[src/rtl/ram_pkg.sv]
`default_nettype none
// +----------------------------------------------------------------------+
// | ram_pkg                                                              |
// | Shared widths, read latency and burst-reader state encoding.         |
// | Rev 1.0                                                              |
// +----------------------------------------------------------------------+
package ram_pkg;

  localparam int unsigned RAM_D_WIDTH = 16;
  localparam int unsigned RAM_A_WIDTH = 5;
  localparam int unsigned RD_LATENCY  = 1;

  typedef enum logic [1:0] {
    ST_IDLE  = 2'd0,
    ST_READ  = 2'd1,
    ST_DRAIN = 2'd2
  } rd_state_e;

endpackage
`default_nettype wire

[src/rtl/ram_skid_buf2.sv]
`default_nettype none
// +----------------------------------------------------------------------+
// | ram_skid_buf2                                                        |
// | Two-entry valid/ready FIFO; head entry drives the stream outputs.    |
// | Rev 1.0                                                              |
// +----------------------------------------------------------------------+
module ram_skid_buf2 #(
  parameter int unsigned W = 16
) (
  input  logic         clk,
  input  logic         rst_n,
  input  logic         push,
  input  logic [W-1:0] push_data,
  input  logic         pop,
  output logic [W-1:0] head_data,
  output logic         head_valid,
  output logic [1:0]   count
);

  logic [W-1:0] e0_q, e0_d;
  logic [W-1:0] e1_q, e1_d;
  logic [1:0]   cnt_q, cnt_d;

  always_ff @(posedge clk or negedge rst_n) begin
    if (!rst_n) begin
      e0_q  <= '0;
      e1_q  <= '0;
      cnt_q <= 2'd0;
    end else begin
      e0_q  <= e0_d;
      e1_q  <= e1_d;
      cnt_q <= cnt_d;
    end
  end

  // e0 is always the head; a pop from a full buffer shifts e1 forward.
  always_comb begin
    e0_d  = e0_q;
    e1_d  = e1_q;
    cnt_d = cnt_q;
    case (cnt_q)
      2'd0: begin
        if (push) begin
          e0_d  = push_data;
          cnt_d = 2'd1;
        end
      end
      2'd1: begin
        if (push && pop) begin
          e0_d = push_data;
        end else if (push) begin
          e1_d  = push_data;
          cnt_d = 2'd2;
        end else if (pop) begin
          cnt_d = 2'd0;
        end
      end
      default: begin
        if (pop) begin
          e0_d = e1_q;
          if (push) begin
            e1_d = push_data;
          end else begin
            cnt_d = 2'd1;
          end
        end
      end
    endcase
  end

  assign head_data  = e0_q;
  assign head_valid = (cnt_q != 2'd0);
  assign count      = cnt_q;

endmodule
`default_nettype wire

[src/rtl/ram_burst_reader.sv]
`default_nettype none
// +----------------------------------------------------------------------+
// | ram_burst_reader                                                     |
// | Turns a burst request into RAM reads and a valid/ready beat stream.  |
// | Optional: RAM_BURST_READER_STALL_CNT_EN adds a saturating stall_count.|
// | Rev 1.0                                                              |
// +----------------------------------------------------------------------+
module ram_burst_reader
  import ram_pkg::*;
#(
  parameter int unsigned D_WIDTH = RAM_D_WIDTH,
  parameter int unsigned A_WIDTH = RAM_A_WIDTH
) (
  input  logic               clk,
  input  logic               rst_n,
  input  logic               start,
  input  logic [A_WIDTH-1:0] start_addr,
  input  logic [A_WIDTH:0]   length,
  output logic [A_WIDTH-1:0] address_read,
  input  logic [D_WIDTH-1:0] data_read,
  output logic [D_WIDTH-1:0] out_data,
  output logic               out_valid,
  input  logic               out_ready,
  output logic               out_last,
  output logic               busy,
  output logic               done
`ifdef RAM_BURST_READER_STALL_CNT_EN
  ,
  output logic [15:0]        stall_count
`endif
);

  // One beat waiting in the buffer plus one per cycle of read latency.
  localparam logic [2:0] CREDITS = 3'(1 + RD_LATENCY);

  rd_state_e            state_q, state_d;
  logic [A_WIDTH-1:0]   addr_cnt_q, addr_cnt_d;
  logic [A_WIDTH-1:0]   addr_hold_q, addr_hold_d;
  logic [A_WIDTH:0]     issue_cnt_q, issue_cnt_d;
  logic [A_WIDTH:0]     beat_cnt_q, beat_cnt_d;
  logic                 pending_q, pending_d;
  logic                 armed_q, armed_d;
  logic                 done_q, done_d;

  logic [1:0]           buf_count;
  logic                 pop;
  logic                 accept;
  logic                 issue;
  logic                 last_pop;
  logic [2:0]           inflight;

  ram_skid_buf2 #(
    .W (D_WIDTH)
  ) u_buf (
    .clk        (clk),
    .rst_n      (rst_n),
    .push       (pending_q),
    .push_data  (data_read),
    .pop        (pop),
    .head_data  (out_data),
    .head_valid (out_valid),
    .count      (buf_count)
  );

  assign pop      = out_valid && out_ready;
  assign accept   = (state_q == ST_IDLE) && start && (length != '0);
  assign last_pop = pop && (beat_cnt_q == (A_WIDTH+1)'(1));
  assign inflight = {1'b0, buf_count} + {2'b00, pending_q} - {2'b00, pop};
  // The first READ cycle only arms the issue path, fixing the start-to-address delay.
  assign issue    = (state_q == ST_READ) && armed_q && (inflight < CREDITS);

  // State register
  always_ff @(posedge clk or negedge rst_n) begin
    if (!rst_n) begin
      state_q <= ST_IDLE;
    end else begin
      state_q <= state_d;
    end
  end

  // Next-state logic
  always_comb begin
    state_d = state_q;
    case (state_q)
      ST_IDLE:  if (accept) state_d = ST_READ;
      ST_READ:  if (issue && (issue_cnt_q == (A_WIDTH+1)'(1))) state_d = ST_DRAIN;
      ST_DRAIN: if (last_pop) state_d = ST_IDLE;
      default:  state_d = ST_IDLE;
    endcase
  end

  always_ff @(posedge clk or negedge rst_n) begin
    if (!rst_n) begin
      addr_cnt_q  <= '0;
      addr_hold_q <= '0;
      issue_cnt_q <= '0;
      beat_cnt_q  <= '0;
      pending_q   <= 1'b0;
      armed_q     <= 1'b0;
      done_q      <= 1'b0;
    end else begin
      addr_cnt_q  <= addr_cnt_d;
      addr_hold_q <= addr_hold_d;
      issue_cnt_q <= issue_cnt_d;
      beat_cnt_q  <= beat_cnt_d;
      pending_q   <= pending_d;
      armed_q     <= armed_d;
      done_q      <= done_d;
    end
  end

  // Counter and credit updates
  always_comb begin
    addr_cnt_d  = addr_cnt_q;
    addr_hold_d = addr_hold_q;
    issue_cnt_d = issue_cnt_q;
    beat_cnt_d  = beat_cnt_q;
    pending_d   = issue;
    armed_d     = (state_q == ST_READ);
    done_d      = (state_q == ST_DRAIN) && last_pop;
    if (accept) begin
      addr_cnt_d  = start_addr;
      issue_cnt_d = length;
      beat_cnt_d  = length;
    end
    if (issue) begin
      addr_cnt_d  = addr_cnt_q + A_WIDTH'(1);
      addr_hold_d = addr_cnt_q;
      issue_cnt_d = issue_cnt_q - (A_WIDTH+1)'(1);
    end
    if (pop) begin
      beat_cnt_d = beat_cnt_q - (A_WIDTH+1)'(1);
    end
  end

  // Outputs
  always_comb begin
    address_read = issue ? addr_cnt_q : addr_hold_q;
    busy         = (state_q != ST_IDLE);
    done         = done_q;
    out_last     = out_valid && (beat_cnt_q == (A_WIDTH+1)'(1));
  end

`ifdef RAM_BURST_READER_STALL_CNT_EN
  logic [15:0] stall_cnt_q, stall_cnt_d;

  always_comb begin
    stall_cnt_d = stall_cnt_q;
    if (accept) begin
      stall_cnt_d = '0;
    end else if (out_valid && !out_ready && (stall_cnt_q != 16'hFFFF)) begin
      stall_cnt_d = stall_cnt_q + 16'd1;
    end
  end

  always_ff @(posedge clk or negedge rst_n) begin
    if (!rst_n) begin
      stall_cnt_q <= '0;
    end else begin
      stall_cnt_q <= stall_cnt_d;
    end
  end

  assign stall_count = stall_cnt_q;
`endif

endmodule
`default_nettype wire

[config.mk]
export PLATFORM = ihp-sg13g2
export DESIGN_NAME = ram_burst_reader
export DESIGN_NICKNAME = d
export VERILOG_FILES = /design/src/rtl/ram_pkg.sv /design/src/rtl/ram_skid_buf2.sv /design/src/rtl/ram_burst_reader.sv
export SDC_FILE = /design/constraint.sdc
export NUM_CORES = 1
export LEC_CHECK = 0
export BUFFER_PORTS_ARGS = -buffer_cell sg13g2_buf_2
export CAP_MARGIN = 30
export CORE_UTILIZATION = 30
export DETAILED_ROUTE_END_ITERATION = 10
export PLACE_DENSITY_LB_ADDON = 0.15
export SLEW_MARGIN = 30
export SYNTH_ARGS = -nofsm -noshare
export SYNTH_HDL_FRONTEND = slang
export SYNTH_SLANG_ARGS = --single-unit
[constraint.sdc]
create_clock -name clk -period 1.6 [get_ports clk]
set_input_delay 0.16 -clock clk [delete_from_list [all_inputs] [get_ports clk]]
set_output_delay 0.16 -clock clk [all_outputs]
set_load 0.01 [all_outputs]
; ---- Word level (Yosys, flattened, before mapping)
; Cells that the tools add are included.
[classes]
reduce_logical = 23
mux = 25
add_sub_neg = 5
n_eq_ne = 13
order_cmp = 1
bitwise_logic = 1
[ops]
columns = cell, n
row1 = 16-bit two-way mux, 6
row2 = 16-bit one-hot mux with 2 select lines, 2
row3 = 2-bit two-way mux, 9
row4 = 6-bit two-way mux, 3
row5 = 5-bit two-way mux, 3
row6 = "6-bit by 1-bit == test with 1-bit output, second input constant", 2
row7 = "6-bit by 1-bit subtractor with 6-bit output, second input constant", 2
row8 = 1-bit logical AND, 10
row9 = 2-bit nonzero test, 5
row10 = 3-bit AND reduction, 3
row11 = "2-bit != test, second input constant", 4
row12 = 2-bit one-hot mux with 3 select lines, 1
row13 = 6-bit nonzero test, 1
row14 = "5-bit by 1-bit adder with 5-bit output, second input constant", 1
row15 = 5-bit AND reduction, 1
row16 = "2-bit by 1-bit == test with 1-bit output, second input constant", 2
row17 = 2-bit logical NOT, 2
row18 = "2-bit by 1-bit != test with 1-bit output, second input constant", 2
row19 = 2-bit one-hot mux with 2 select lines, 1
row20 = 2-bit by 1-bit adder with 3-bit output, 1
row21 = "3-bit by 2-bit less-than comparator with 1-bit output, second input constant", 1
row22 = "3-bit by 1-bit != test with 1-bit output, second input constant", 1
row23 = "3-bit != test, second input constant", 1
row24 = 3-bit nonzero test, 1
row25 = other kinds (3), 3
[totals]
reg_bits = 61
input_bits = 31
wordCells = 79

; ---- Logic depth before layout (Yosys ltp)
; Gate-level depths: netlist of run 1.
[depth]
ltp_word = 8
depth_mapped = 8

; ---- By module
; Synthesis of run 1 repeated with hierarchy kept, for this count alone.
[hier_totals]
hier_cells = 367
hier_area_um2 = 6130.7
[modules_own_cells]
columns = mod, cells_per_inst, area_each_um2, instances
row1 = ram_skid_buf2, 202, 3509.0, 1
row2 = ram_burst_reader, 165, 2621.6, 1

; ---- Worst setup path before layout of run 1
; No wires, ideal clock.
[synth_timing]
path_kind = register -> register
start = reg pending_q
end = reg addr_cnt_q[4]
t_arrival_ns = 0.941
setup_time_ns = 0.121
stages_incl_launch_ff = 8
n_path_buf = 0
setup_slack_ns = 0.538
t_required_ns = 1.479
path_cell_list = dfrbpq_1 > nand2b_2 > a21o_1 > a21o_1 > inv_2 > nand4_1 > mux2_1 > o21ai_1
[synth_via]
elab_chain_cells = 5
[synth_rtl]
columns = element, line_no
row1 = start: declaration, ram_burst_reader.sv:41  ; logic pending_q, pending_d;
row2 = start signal: assignment, ram_burst_reader.sv:106  ; pending_q <= pending_d;
row3 = 2-bit by 1-bit adder with 3-bit output *, ram_burst_reader.sv:68  ; assign inflight = {1'b0, buf_count} + {2'b00, pending_q} - {2'b00, pop};
row4 = 3-bit by 1-bit subtractor with 3-bit output *, ram_burst_reader.sv:68
row5 = 3-bit by 2-bit less-than comparator with 1-bit output *, ram_burst_reader.sv:70  ; assign issue = (state_q == ST_READ) && armed_q && (inflight < CREDITS);
row6 = 1-bit logical AND *, ram_burst_reader.sv:70
row7 = 5-bit two-way mux / 2-bit nonzero test (equally long branches), --
row8 = end signal: assignment, ram_burst_reader.sv:102  ; addr_cnt_q <= addr_cnt_d;
row9 = end: declaration, ram_burst_reader.sv:37  ; logic [A_WIDTH-1:0] addr_cnt_q, addr_cnt_d;
; Mark *: on every way between the ends. The rest lies on a longest branch, timed or not.
; A chain may end at the register's enable or synchronous reset.

; ---- Final worst setup path of run 1
[layout_timing]
start = reg pending_q
end = out address_read[0]
[layout_via]
elab_chain_cells = 5
[layout_rtl]
columns = element, line_no
row1 = 2-bit by 1-bit adder with 3-bit output, ram_burst_reader.sv:68
row2 = 3-bit by 1-bit subtractor with 3-bit output, ram_burst_reader.sv:68
row3 = 3-bit by 2-bit less-than comparator with 1-bit output, ram_burst_reader.sv:70
row4 = 1-bit logical AND, ram_burst_reader.sv:70
row5 = 5-bit two-way mux, --
row6 = end: declaration, ram_burst_reader.sv:19  ; output logic [A_WIDTH-1:0] address_read,
; No other way between the ends.

==> flow_metrics.tcl, run 1 <==
set metrics [dict create \
    yosysUniqueCellTypes 29 \
    critPathMaxFanout 8 \
    hold_viol 0 \
    cts_max_path_buffers 2 \
    synth_top_area_share_pct 56.9 \
    grt-ovfl-total 0 \
    rows 34 \
    finalCritPeriodShare_pct 92.7 \
    powerDensity_mw_per_mm2 1010 \
    initial_core_util_pct 31.0 \
    final_area_mm2 0.00633 \
    rsz0062_at_grt "no" \
    dieArea_mm2 0.0280 \
    ir_drop_mv 6.81 \
    synth_ff_type "dfrbpq_1" \
    syn_area_per_cell_um2 18.2 \
    max_freq_ghz 0.674 \
    grt_util_all_layers_pct 4.95 \
    cts_max_level 4 \
    relSlewSlack_pct 83.3 \
    worstHoldStart "start_addr[4]" \
    cts.reportedPaths.clkPinSlew_ps 30 \
    wl_um 9540 \
    die_w_um 167 \
    min_path_cells 3 \
    critPathLaunchType "flop" \
    cp-startpoint "pending_q$_DFF_PN0_" \
    clkLatencyLatePin_ps 330 \
    route.detailed.drc 0 \
    p_leak_nw 701 \
    ys_seq_area_share_pct 56.9 \
    worst_pin_slew_ps 418 \
    grt_pass1_wl_um 15500 \
    grt_max_degree 17 \
    synth_area_leaders "dfrbpq_1 (57%), mux2_1 (7.6%), o21ai_1 (6.2%)" \
    tns_ps 0 \
    rrSetupSlack_ps 310 \
    setup_violations 0 \
    placed_area_mm2 0.00586 \
    syn-num-nets 319 \
    status "finished with violations" \
    hold_path.class "in2reg" \
    critPathArrivalTime_ps 1320 \
    post-route-util_pct 37.3 \
    drt_iter0_markers 97 \
    final_layout_size_suffix_gt1_share_pct 22.1 \
    ys_top_cells_by_count "dfrbpq_1 (61), o21ai_1 (36), nand2_1 (30)" \
    worst-r2r-cell-count 8 \
    maxSlewViolCount 0 \
    yosysTopAreaCell "dfrbpq_1" \
    cts_root_buf "buf_4" \
    violations "fanout limit" \
    worstPathRequired_ps 1440 \
    die_h_um 167 \
    finClkSkew_ps 4.43 \
    n_antenna_cell 0 \
    cts_tree "done" \
    synth_cells 288 \
    tapCellCount 0 \
    min_period_ps 1480 \
    endpoint_kind "output port" \
    rr_endpoint "issue_cnt_q[4]$_DFFE_PN0P_" \
    grt_pass1_vias 2500 \
    fin_nets 415 \
    area_growth_pct 20.5 \
    antenna_found_initial 0 \
    wl_per_cell_um 24.8 \
    via_per_inst 5.94 \
    hpwl_um 7320 \
    clkSinkCount 61 \
    synth_seq_cells 61 \
    portBuffers 55 \
    r2r-start "pending_q$_DFF_PN0_" \
    drv_fanout 1 \
    path_class "reg2out" \
    cap_violations 0 \
    num_vias 2285 \
    synthMostInstantiatedCell "dfrbpq_1" \
    core_area_mm2 0.0170 \
    cts_made_buffers 17 \
    hold_slack_ps 18.3 \
    synth_area_mm2 0.00525 \
    yosys_warnings 1 \
    place_congestion 0.477 \
    crit_end "address_read[0]" \
    io_pins 56 \
    drt_first_pass_iters 4 \
    postRouteAntennaNets 0 \
]
[per-layer routing]
metal	wire, um	global-route usage, %	vias up
Metal5	0	0	-
Metal4	106	0	0
Metal1	-	-	1234
Metal2	4930	11.8	1025
Metal3	4500	8.38	26
[critical path: stages, from the launching register on]
cell,delay [ps]
dfrbpq_2,200
nand2b_2,120
a21o_1,130
a21o_2,180
buf_4,110
o21ai_1,120
buf_2,120
[report_power, final]
group,switching (mW),internal (mW)
sequential,0.266,3.09
combinational,0.966,0.902
clock,0.439,0.757
total,1.67,4.75
[cells by family after synthesis]
group	synth area share (%)
flip-flops	56.9
multiplexers	7.60
AND/OR/NAND/NOR	17.0
AO/OA/AOI/OAI	13.7
buffers and inverters	4.80
[worst min path at each step]
stage | to
after floorplan | addr_cnt_q[0]$_DFFE_PN0P_
after global placement | u_buf.head_data[9]$_DFFE_PN0P_
after detailed placement | u_buf.head_data[4]$_DFFE_PN0P_
after CTS | addr_cnt_q[1]$_DFFE_PN0P_
after global routing | u_buf.e1_q[5]$_DFFE_PN0P_
final | addr_cnt_q[4]$_DFFE_PN0P_
[placed cells by master, fill, tap and decap left out]
cell type,count
a21o_1,7
a21o_2,1
a21oi_1,18
a221oi_1,5
a22oi_1,5
and2_1,1
buf_1,30
buf_2,57
buf_4,2
buf_8,17
dfrbpq_1,60
dfrbpq_2,1
dlygate4sd3_1,2
inv_1,21
inv_4,1
mux2_1,22
nand2_1,30
nand2_2,2
nand2b_1,6
nand2b_2,1
nand3_1,11
nand3b_1,4
nand4_1,2
nor2_1,9
nor2b_1,20
nor2b_2,1
nor3_1,4
nor3_2,1
nor4_1,2
nor4_2,1
o21ai_1,36
or2_1,4
or4_1,1
[cell type report]
cell class                 count  area [um2]
sequential                    61        2990
inverter                      19         109
fill                        1077       10600
multi-input combinational    194        2020
clock buffer                  17         392
timing repair buffer          91         806
clock inverter                 3        16.3
[flip-flops by register name, indices dropped and copies added (netlist names)]
name             cells
u_buf.e1_q          16
u_buf.head_data     16
beat_cnt_q           6
issue_cnt_q          6
addr_cnt_q           5
addr_hold_q          5
state_q              2
u_buf.count          2
armed_q              1
done                 1
pending_q            1
[through the flow]
step	setup WS (ps)	power [mW]	cells
after global placement	252	5.22	361
final	116	6.42	385
after floorplan	538	4.63	288
after CTS	7.64	6.45	382
after global routing	5.62	6.85	385
after detailed placement	216	5.23	361
[timing repair]
item	4_1_cts	5_1_grt
endpoints found under the hold margin	1	1
setup endpoints to repair	2	5
resized for setup	1	5
setup buffers	0	2
pin swaps	0	1
hold buffers	1	1
Power figures use the tool's default switching activity.
==> run 2, diff against run 1 <==
--- a/config.mk
+++ b/config.mk
@@ -7,9 +7,10 @@
 export LEC_CHECK = 0
 export BUFFER_PORTS_ARGS = -buffer_cell sg13g2_buf_2
 export CAP_MARGIN = 30
-export CORE_UTILIZATION = 30
+export CORE_UTILIZATION = 45
 export DETAILED_ROUTE_END_ITERATION = 10
 export PLACE_DENSITY_LB_ADDON = 0.15
+export RECOVER_POWER = 50
 export SLEW_MARGIN = 30
 export SYNTH_ARGS = -nofsm -noshare
 export SYNTH_HDL_FRONTEND = slang
==> run 2 against run 1 <==
  * The flow still finishes with violations (fanout limit)
  * First-iteration DRC count is 5.2% higher
  * Global-route usage is 1.3 points higher
  * Critical path depth is 1 higher
  * Hold slack better by 8.5 ps
  * Clock skew is 1.6 ps higher
  * Via count is 2.6% lower
  * Die area is 27% lower
  * Total power is 0.29% lower
  * Sequential share of layout area is 0.26 points higher
  * Critical path type unchanged
  * Largest cell class unchanged
  * Largest power group unchanged
  * Highest routed layer unchanged
==> flow_metrics.tcl, run 2 (synthesis gave the netlist of run 1 again) <==
set metrics [dict create \
    status "finished with violations" \
    rows 28 \
    initial_core_util_pct 46.1 \
    worst_pin_slew_ps 373 \
    ir_drop_mv 13.2 \
    rsz0062_at_grt "no" \
    hpwl_um 6850 \
    p_sw_share_pct 25.7 \
    final_cell_mix "dfrbpq_1 (60), buf_2 (50), o21ai_1 (36), buf_1 (36), nand2_1 (30)" \
    finalCritPeriodShare_pct 93.3 \
    grt_util_all_layers_pct 6.24 \
    cp-startpoint "pending_q$_DFF_PN0_" \
    rrSetupSlack_ps 350 \
    cts_root_buf "buf_4" \
    relSlewSlack_pct 85.1 \
    wl_um 8940 \
    final_layout_size_suffix_gt1_share_pct 20.1 \
    drv_fanout 1 \
    worstPathRequired_ps 1440 \
    worst-r2r-cell-count 5 \
    grt_max_degree 17 \
    cts_tree "done" \
    dieArea_mm2 0.0205 \
    clkSinkCount 61 \
    endpoint_kind "output port" \
    cts_made_buffers 17 \
    via_per_inst 5.81 \
    portBuffers 55 \
    internal-power_mw 4.75 \
    min_period_ps 1490 \
    tns_ps 0 \
    die_w_um 143 \
    pre_cts_slack_ps 259 \
    worst_slack_ps 107 \
    n_antenna_cell 0 \
    path_class "reg2out" \
    cap_violations 0 \
    r2r-start "u_buf.count[1]$_DFFE_PN0P_" \
    die_h_um 143 \
    grt_pass1_vias 2281 \
    cts_max_level 4 \
    wl_per_cell_um 23.3 \
    rr_endpoint "u_buf.e1_q[10]$_DFFE_PN0P_" \
    tapCellCount 0 \
    grt-ovfl-total 0 \
    route.detailed.drc 0 \
    critPathArrivalTime_ps 1330 \
    cts_max_path_buffers 2 \
    violations "fanout limit" \
    grt_pass1_wl_um 14000 \
    place_congestion 0.471 \
    critPathMaxFanout 7 \
    metal2Wirelength_um 4910 \
    powerDensity_mw_per_mm2 1020 \
    maxSlewViolCount 0 \
    p_leak_nw 352 \
    power_frac_comb_pct 29.4 \
    seqPwrFrac_pct 52.3 \
    cts.reportedPaths.clkPinSlew_ps 30 \
    hold_path.class "in2reg" \
    max_freq_ghz 0.670 \
    p_clk_share_pct 18.3 \
    clkLatencyLatePin_ps 330 \
    area_growth_pct 19.9 \
    wl_metal4_um 102 \
    p_switching_mw 1.65 \
    metal3_wirelength_um 3930 \
    antenna_found_initial 0 \
    io_pins 56 \
    critPathLaunchType "flop" \
    postRouteAntennaNets 0 \
    core_area_mm2 0.0114 \
    setup_violations 0 \
    crit_end "address_read[3]" \
    hold_viol 0 \
    fin_nets 413 \
    num_vias 2225 \
    drt_first_pass_iters 4 \
    drt_iter0_markers 102 \
    finClkSkew_ps 6.02 \
    final_common_cell "dfrbpq_1" \
]
## run 2: area by class of cell
type                            count  area [um2]
Sequential cell                    61        2990
Fill cell                         649        5090
Inverter                           19         109
Clock buffer                       17         392
Clock inverter                      3        16.3
Timing Repair Buffer               89         771
Multi-Input combinational cell    194        2020
## run 2: what timing repair did
action | CTS | global route
setup endpoints to repair | 5 | 5
endpoints found under the hold margin | 0 | 2
gates cloned | 0 | 0
gates resized for setup | 2 | 5
hold buffers | 0 | 2
pin swaps | 1 | 2
setup buffers | 0 | 4
## run 2: power by group through the flow
stage                     logic (mW)  registers, mW  clock network, mW
after floorplan                 1.29           3.35                  0
after global placement          1.79           3.36                  0
after detailed placement        1.83           3.37                  0
after CTS                       1.84           3.36               1.20
after global routing            2.11           3.41               1.27
final                           1.88           3.35               1.17
## run 2: worst min-delay path by stage
stage                                    start                         endpoint  slack [ps]  depth (start not counted)
4_1_cts                          start_addr[4]        addr_cnt_q[4]$_DFFE_PN0P_           2                          3
5_1_grt                           data_read[4]        u_buf.e1_q[4]$_DFFE_PN0P_           2                          2
2_1_floorplan                            rst_n        addr_cnt_q[0]$_DFFE_PN0P_         260                          0
6_report                         start_addr[1]        addr_cnt_q[1]$_DFFE_PN0P_          30                          3
3_5_place_dp   u_buf.head_data[14]$_DFFE_PN0P_  u_buf.head_data[14]$_DFFE_PN0P_         270                          2
3_3_place_gp    u_buf.head_data[2]$_DFFE_PN0P_   u_buf.head_data[2]$_DFFE_PN0P_         270                          2
## run 2: through the flow
step	instances	util [%]	area (um2)	power (mW)	hold WS [ps]
4_1_cts	377	54.8	6230	6.40	1.95
6_report	383	55.3	6290	6.40	26.8
5_1_grt	383	55.3	6290	6.79	1.62
2_1_floorplan	288	-	5250	4.63	257
3_3_place_gp	357	51.1	5820	5.16	270
3_5_place_dp	357	51.1	5820	5.20	275
## run 2: per-layer routing
metal / track usage, % / share of wire [%] / up-vias
Metal5: 0 / 0 / -
Metal4: 0.182 / 1.1 / 0
Metal3: 9.79 / 44 / 24
Metal2: 15.7 / 55 / 968
Metal1: - / - / 1233
## run 2: critical path, stage by stage (launching register included)
cell and delay, ps:
dfrbpq_2 180, nand2b_2 120, a21o_1 140, a21o_2 170, inv_4 50, buf_8 80, mux2_1 160, buf_2 100
==> run 3, diff against run 2 <==
--- a/config.mk
+++ b/config.mk
@@ -7,7 +7,7 @@
 export LEC_CHECK = 0
 export BUFFER_PORTS_ARGS = -buffer_cell sg13g2_buf_2
 export CAP_MARGIN = 30
-export CORE_UTILIZATION = 45
+export CORE_UTILIZATION = 48
 export DETAILED_ROUTE_END_ITERATION = 10
 export PLACE_DENSITY_LB_ADDON = 0.15
 export RECOVER_POWER = 50
==> run 3 against run 2 <==
  * Clock power is essentially flat
  * Largest cell class unchanged
  * Utilization grew 4.1 points
  * Final area rose by 0.40%
  * The run still ends with fanout limit unresolved
  * Setup slack better by 12 ps
  * Via count is 0.99% higher
  * Clock skew decreased by 0.99 ps
  * Register-to-register slack better by 80 ps
==> flow_metrics.tcl, run 3 (synthesis gave the netlist of run 1 again) <==
set metrics [dict create \
    cts_max_path_buffers 2 \
    cts_max_level 4 \
    final_common_cell "dfrbpq_1" \
    p_switching_mw 1.66 \
    route.detailed.drc 0 \
    critPathMaxFanout 7 \
    min_period_ps 1480 \
    wl_metal4_um 51 \
    final_cell_mix "dfrbpq_1 (60), buf_2 (47), buf_1 (41), o21ai_1 (36), nand2_1 (30)" \
    violations "fanout limit" \
    endpoint_kind "output port" \
    worstHoldStart "start_addr[1]" \
    cts_root_buf "buf_4" \
    io_pins 56 \
    path_class "reg2out" \
    tapCellCount 0 \
    hold_path.class "in2reg" \
    grt_pass1_vias 2329 \
    maxSlewViolCount 0 \
    die_h_um 140 \
    critPathLaunchType "flop" \
    hpwl_um 6830 \
    rows 27 \
    cts.reportedPaths.clkPinSlew_ps 30 \
    p_leak_nw 307 \
    dpl.cell_count 359 \
    grt_util_all_layers_pct 6.46 \
    finalPower_mw 6.42 \
    place_congestion 0.465 \
    finClkSkew_ps 5.03 \
    drv_fanout 1 \
    postRouteAntennaNets 0 \
    max_freq_ghz 0.675 \
    num_vias 2247 \
    ir_drop_mv 13.5 \
    setup_violations 0 \
    drt_first_pass_iters 4 \
    fin_nets 416 \
    die_w_um 140 \
    relSlewSlack_pct 86.2 \
    dieArea_mm2 0.0195 \
    tns_ps 0 \
    cts_tree "done" \
    internal-power_mw 4.76 \
    status "finished with violations" \
    antenna_found_initial 0 \
    grt_max_degree 17 \
    clkLatencyLatePin_ps 330 \
    initial_core_util_pct 49.4 \
    area_growth_pct 20.4 \
    hold_slack_ps 20.9 \
    metal2Wirelength_um 5060 \
    p_clk_share_pct 18.4 \
    wl_um 8930 \
    worst_pin_slew_ps 345 \
    cts_made_buffers 17 \
    r2r-start "u_buf.count[1]$_DFFE_PN0P_" \
    hold_viol 0 \
    cap_violations 0 \
    cp-startpoint "pending_q$_DFF_PN0_" \
    critPathArrivalTime_ps 1320 \
    grt-ovfl-total 0 \
    portBuffers 55 \
    metal3_wirelength_um 3820 \
    grt_pass1_wl_um 14000 \
    final_layout_size_suffix_gt1_share_pct 19.2 \
    seqPwrFrac_pct 52.3 \
    drt_iter0_markers 127 \
    worstPathRequired_ps 1440 \
    rsz0062_at_grt "no" \
    n_antenna_cell 0 \
    power_frac_comb_pct 29.3 \
    via_per_inst 5.82 \
    core_area_mm2 0.0106 \
    powerDensity_mw_per_mm2 1020 \
    p_sw_share_pct 25.8 \
    instances_no_fill 386 \
    finalCritPeriodShare_pct 92.6 \
    clkSinkCount 61 \
    wl_per_cell_um 23.1 \
]
-- run 3: path summary, 6_finish.rpt --
kind                       slack, ps  cells after the start                              to
hold / removal                    20                      3       addr_cnt_q[1]$_DFFE_PN0P_
max in group asynchronous        910                      3  u_buf.head_data[1]$_DFFE_PN0P_
setup / recovery                 120                      7                 address_read[2]
setup reg to reg                 430                      7  u_buf.head_data[7]$_DFFE_PN0P_
min in group asynchronous        170                      1       addr_cnt_q[1]$_DFFE_PN0P_
hold reg to reg                  280                      2  u_buf.head_data[1]$_DFFE_PN0P_
-- run 3: layout make-up --
cell class / count / area [um2]
Clock inverter: 3 / 16.3
Fill cell: 576 / 4310
Sequential cell: 61 / 2990
Multi-Input combinational cell: 194 / 2020
Inverter: 19 / 109
Clock buffer: 17 / 392
Timing Repair Buffer: 92 / 797
-- run 3: power by group through the flow --
stage | Combinational, mW | Clock, mW | Sequential [mW]
after floorplan | 1.29 | 0 | 3.35
after global placement | 1.81 | 0 | 3.36
after detailed placement | 1.83 | 0 | 3.38
after CTS | 1.86 | 1.21 | 3.36
after global routing | 2.12 | 1.27 | 3.42
final | 1.88 | 1.18 | 3.36
-- run 3: through the flow --
step,util (%),setup WS (ps),area [um2]
6_report,59.4,118,6320
5_1_grt,59.4,13.5,6320
4_1_cts,58.9,3.08,6260
3_5_place_dp,54.8,310,5830
3_3_place_gp,54.8,336,5830
2_1_floorplan,-,538,5250
-- run 3: critical path, cell delays in order (launching register included) --
cell and delay [ps]:
dfrbpq_2 200, nand2b_2 110, a21o_1 130, a21o_2 170, inv_4 50, buf_8 80
mux2_1 160, buf_2 90
-- run 3: timing repair --
item                       CTS  global route
hold endpoints to repair     1             2
hold buffers                 1             2
resized for setup            1             6
setup buffers                1             3
setup endpoints to repair    3             5
pin swaps                    1             1
-- run 3: per-layer routing --
metal | global-route usage, % | share of wire, % | vias to the layer above
Metal4 | 0 | 0.57 | 0
Metal3 | 10.1 | 43 | 14
Metal2 | 16.6 | 57 | 990
Metal1 | - | - | 1243
Metal5 | 0 | 0 | -
